<file path="src/rtl/pwm_from_count.sv">
// PWM generator slaved to an external free-running counter, with a
// double-buffered duty register that is applied only on counter wrap.
module pwm_from_count #(
    parameter int CNT_W = 4
) (
    input  logic             clk,
    input  logic             rst,
    input  logic [CNT_W-1:0] cnt,
    input  logic             en,
    input  logic [CNT_W-1:0] duty_in,
    input  logic             duty_valid,
    output logic             duty_ready,
    output logic             pwm_out,
    output logic             period_tick,
    output logic             busy,
    output logic             sync_err
);

    localparam logic [CNT_W-1:0] MAX = '1;

    typedef enum logic [1:0] {
        IDLE,
        ARM,
        RUN,
        STOP
    } state_t;

    state_t           r_state;
    state_t           w_state_nxt;
    logic [CNT_W-1:0] r_cnt_prev;
    logic [CNT_W-1:0] r_duty_pend;
    logic [CNT_W-1:0] r_duty_act;
    logic             r_prev_vld;
    logic             r_pend_flag;
    logic             r_pwm;
    logic             r_tick;
    logic             r_sync_err;

    logic [CNT_W-1:0] w_cnt_inc;
    logic [CNT_W-1:0] w_duty_eff;
    logic             w_wrap;
    logic             w_disc;
    logic             w_accept;
    logic             w_active;
    logic             w_nxt_active;

    assign w_cnt_inc  = r_cnt_prev + CNT_W'(1);
    assign w_wrap     = r_prev_vld && (r_cnt_prev == MAX) && (cnt == '0);
    assign w_disc     = r_prev_vld && (cnt != w_cnt_inc);
    assign w_accept   = duty_valid && !r_pend_flag;
    // A duty that is being promoted on this wrap must already shape this period.
    assign w_duty_eff = (w_wrap && r_pend_flag) ? r_duty_pend : r_duty_act;
    assign w_active     = (r_state == RUN) || (r_state == STOP);
    assign w_nxt_active = (w_state_nxt == RUN) || (w_state_nxt == STOP);

    assign duty_ready  = ~r_pend_flag;
    assign pwm_out     = r_pwm;
    assign period_tick = r_tick;
    assign busy        = (r_state != IDLE);
    assign sync_err    = r_sync_err;

    always_comb begin
        w_state_nxt = r_state;
        case (r_state)
            IDLE: if (en) w_state_nxt = ARM;
            ARM: begin
                if (!en)        w_state_nxt = IDLE;
                else if (w_wrap) w_state_nxt = RUN;
            end
            RUN: begin
                if (w_disc)     w_state_nxt = ARM;
                else if (!en)   w_state_nxt = w_wrap ? IDLE : STOP;
            end
            STOP: begin
                if (w_disc)      w_state_nxt = ARM;
                else if (w_wrap) w_state_nxt = IDLE;
                else if (en)     w_state_nxt = RUN;
            end
            default: w_state_nxt = IDLE;
        endcase
    end

    always_ff @(posedge clk) begin
        if (!rst) begin
            r_state     <= IDLE;
            r_cnt_prev  <= '0;
            r_prev_vld  <= 1'b0;
            r_duty_pend <= '0;
            r_duty_act  <= '0;
            r_pend_flag <= 1'b0;
            r_pwm       <= 1'b0;
            r_tick      <= 1'b0;
            r_sync_err  <= 1'b0;
        end else begin
            r_state    <= w_state_nxt;
            r_cnt_prev <= cnt;
            r_prev_vld <= 1'b1;
            if (w_disc) r_sync_err <= 1'b1;
            // Accept is blocked while pending, so promote and accept never collide.
            if (w_wrap && r_pend_flag) begin
                r_duty_act  <= r_duty_pend;
                r_pend_flag <= 1'b0;
            end else if (w_accept) begin
                r_duty_pend <= duty_in;
                r_pend_flag <= 1'b1;
            end
            r_pwm  <= w_nxt_active && (cnt < w_duty_eff);
            r_tick <= w_wrap && w_active;
        end
    end

endmodule

</file>
<file path="config.mk">
export PLATFORM = asap7
export DESIGN_NAME = pwm_from_count
export DESIGN_NICKNAME = d
export VERILOG_FILES = /design/src/rtl/pwm_from_count.sv
export SDC_FILE = /design/constraint.sdc
export NUM_CORES = 1
export LEC_CHECK = 0
export BUFFER_PORTS_ARGS = -buffer_cell BUFx2_ASAP7_75t_R
export CELL_PAD_IN_SITES_DETAIL_PLACEMENT = 1
export CELL_PAD_IN_SITES_GLOBAL_PLACEMENT = 1
export CORE_MARGIN = 1.5
export CORE_UTILIZATION = 45
export CORNER = TC
export CTS_CLUSTER_SIZE = 14
export DETAILED_ROUTE_END_ITERATION = 16
export PLACE_DENSITY = 0.85
export RECOVER_POWER = 50
export SYNTH_ARGS = -nofsm -noshare
export SYNTH_HDL_FRONTEND = slang
export SYNTH_SLANG_ARGS = --single-unit
</file>
<file path="constraint.sdc">
# times in ps, capacitances in fF
create_clock -name clk -period 489 [get_ports clk]
set_input_delay 0 -clock clk [delete_from_list [all_inputs] [get_ports clk]]
set_output_delay 0 -clock clk [all_outputs]
set_load 1 [all_outputs]
</file>
==> flow_summary.yaml <==
timing:
  slew_headroom_pct: 77.2
  setup_viol: 0
  fin_crit_ps: 305
  hold_viol: 0
  fmax_mhz: 3280
  fin_skew_ps: 4.15
  fin_setup_tns_ps: 0
  layout_setup_ws_ps: 184
  rsz0062_at_grt: "false"
  min_period_over_period_pct: 62.3
  worst_pin_slew_ps: 73.0
  whs_ps: 6.16
  slew_viol_final: 0
flow_run:
  timing.max_cap.violations: 0
pwr:
  ir_drop_v: 0.00312
  p_leak_nw: 14.0
  powerDensity_mw_per_mm2: 5390
  fin_total_pwr_mw: 0.0939
critical_path:
  required_ps: 525
  critPathCapture: "pwm_out$_SDFF_PN0_"
  r2r_setup_slack_ps: 184
  cp_cell_sequence: "OR4x1 > OR3x1 > AND2x4 > AOI21x1 > MAJx2 > AND3x2"
  path_max_fanout: 9
  cpPeakStageDelay_ps: 80
  cp-startpoint: "r_cnt_prev[2]$_SDFF_PN0_"
  cp_data_arrival_time_ps: 341
  r2r-end: "pwm_out$_SDFF_PN0_"
  path_class: "flop to flop"
  reg2regPathDepth: 6
  slowest_stage: "DFFHQNx1"
  critPathCaptureType: "flop"
  r2r-start: "r_cnt_prev[2]$_SDFF_PN0_"
  cp-start-kind: "flop"
global_route:
  top_usage_layer: "M3"
  grt_max_degree: 17
  grt_util_m3_pct: 11.2
  m4_usage_pct: 2.88
  grt.m2_usage_pct: 10.3
  grt_pass1_wl_um: 477
  grt_pass1_vias: 1049
  grt_usage_pct: 5.34
  gr-total-overflow: 0
clock_network:
  clockBufferDepth: 2
  clock_latency_ps: 48
  cts.sinks: 19
  root_buffer: "BUFx2"
  cts_buffers: 3
  post_cts_resize_count: 0
  clk_pin_slew_worst_paths_ps: 36
  cts_tree: "done"
  ctsHtreeMaxLevel: 1
drt:
  wirelength_um: 287
  drc: 0
  drtPass1Iterations: 2
  viasPerCell: 5.82
  wl_per_cell_um: 1.63
  route.m4.wl_um: 21
  drt-m2-wl_um: 107
  ant_nets: 0
  routed-wl-m3_um: 148
  drt_iter0_markers: 21
  vias: 1024
layout:
  fin_util_pct: 62.3
  fin_cells: 176
  n_antenna_cell: 0
  syn2layout_area_growth_pct: 27.1
  stdcell_area_um2: 17.4
  drive_above_1_share_pct: 51.4
  nets: 151
  most-common-layout-cells: "40 x BUFx2, 19 x DFFHQNx1, 11 x INVx1, 11 x NAND2x1, 10 x OA211x2"
  layout_commonest_cell: "BUFx2"
  fillers: 217
placed_design:
  gp_congestion: 0.513
  placed_area_um2: 15.5
  dp_cells: 151
  io_buffer_count: 16
  place_ws_ps: 188
  dp_hpwl_um: 193
yosys:
  seq_area_frac_synth_pct: 40.4
  synth-xor-area-share_pct: 2.34
  synth_comb_area_leader: "simple AND/OR/NAND/NOR gates"
  netlist_area_um2: 13.7
  synth_compound_area_share_pct: 21.7
  synthSimpleGateAreaFrac_pct: 26.4
  synth.distinct_cells: 26
  ys_ff_latch: 19
  yosys_warnings: 1
  synthAdderAreaFrac_pct: 1.91
  synthCells: 102
  avgSynthCellArea_um2: 0.134
  syn-num-nets: 114
hold_path:
  hold_class: "primary input to flop"
floorplan:
  ioPinCount: 17
  rows: 19
  die_x_um: 8.52
  dieHeight_um: 8.52
  dieArea_um2: 72.6
  initial_utilization_pct: 49.0
  core_um2: 28.0
status:
  status: "finished, final reports clean"
-- power by group --
part,internal [mW],switching [mW],total [mW]
Sequential,0.0472,0.00197,0.0492
Combinational,0.00821,0.00628,0.0145
Clock,0.0149,0.0153,0.0302
-- how the worst min path moves through the flow --
stage                     startpoint                    end  depth (start not counted)
after floorplan                  rst     r_prev_vld$_DFF_P_                          0
after global placement           rst     r_prev_vld$_DFF_P_                          1
after detailed placement         rst     r_prev_vld$_DFF_P_                          1
after CTS                        rst  r_state[0]$_SDFF_PN0_                          3
after global routing             rst  r_state[0]$_SDFF_PN0_                          3
final                            rst  r_state[0]$_SDFF_PN0_                          3
-- Yosys cell counts --
library cell  count  area share, %
AND3x2            1           0.74
BUFx6f            2            2.1
AND2x2            8            5.1
OR5x1             1           0.85
OA211x2          10            8.5
OA21x2            1           0.74
OR2x2             4            2.6
OR3x1             1           0.64
AO21x1            5            3.2
AOI21x1           4            3.4
AO32x1            1           0.85
NAND2x1          11            7.0
AND3x1            2            1.3
OR4x2             1           0.85
DFFHQNx1         19             40
AND2x4            1            1.1
AOI221x1          1            1.5
INVx1            11            3.5
XOR2x2            2            2.3
OR4x1             1           0.74
AOI211x1          2            2.6
BUFx2             3            1.6
AO22x1            1           0.96
MAJx2             2            1.9
NOR3x1            2            2.3
NOR2x1            5            3.2
-- cells by family after synthesis --
family / after synthesis
simple gates: 38
compound gates: 25
flops: 19
buf+inv: 16
xor+xnor: 2
fa+ha+maj: 2
-- timing repair --
item | in CTS | in global routing
endpoints found under the hold margin | 13 | 0
setup buffers | 0 | 0
hold buffers | 21 | 0
-- registers in the layout (all words and copies together) (netlist names) --
| register | count |
|---|---|
| r_duty_act | 4 |
| r_prev_vld | 1 |
| r_duty_pend | 4 |
| pwm_out | 1 |
| sync_err | 1 |
| r_pend_flag | 1 |
| r_state | 2 |
| r_cnt_prev | 4 |
| period_tick | 1 |
-- cell type report --
| cell class | instances | area [um2] | area share [%] |
|---|---|---|---|
| Clock buffer | 4 | 0.423 | 2.43 |
| Inverter | 11 | 0.481 | 2.76 |
| Multi-Input combinational cell | 67 | 7.17 | 41.2 |
| Sequential cell | 19 | 5.54 | 31.8 |
| Tap cell | 38 | 1.11 | 6.36 |
| Timing Repair Buffer | 37 | 2.70 | 15.5 |
-- per-layer routing --
| metal | vias to the layer above | share of wire, % |
|---|---|---|
| M7 | - | 0 |
| M6 | 0 | 0 |
| M5 | 0 | 3.5 |
| M4 | 8 | 7.3 |
| M3 | 30 | 52 |
| M2 | 568 | 37 |
| M1 | 418 | - |
-- critical path: cells and delay by family (launching register included) --
family	cells	cell delay, ps
simple gates	4	167
fa+ha+maj	1	29
compound gates	1	17
flops	1	80
Power figures use the tool's default switching activity.
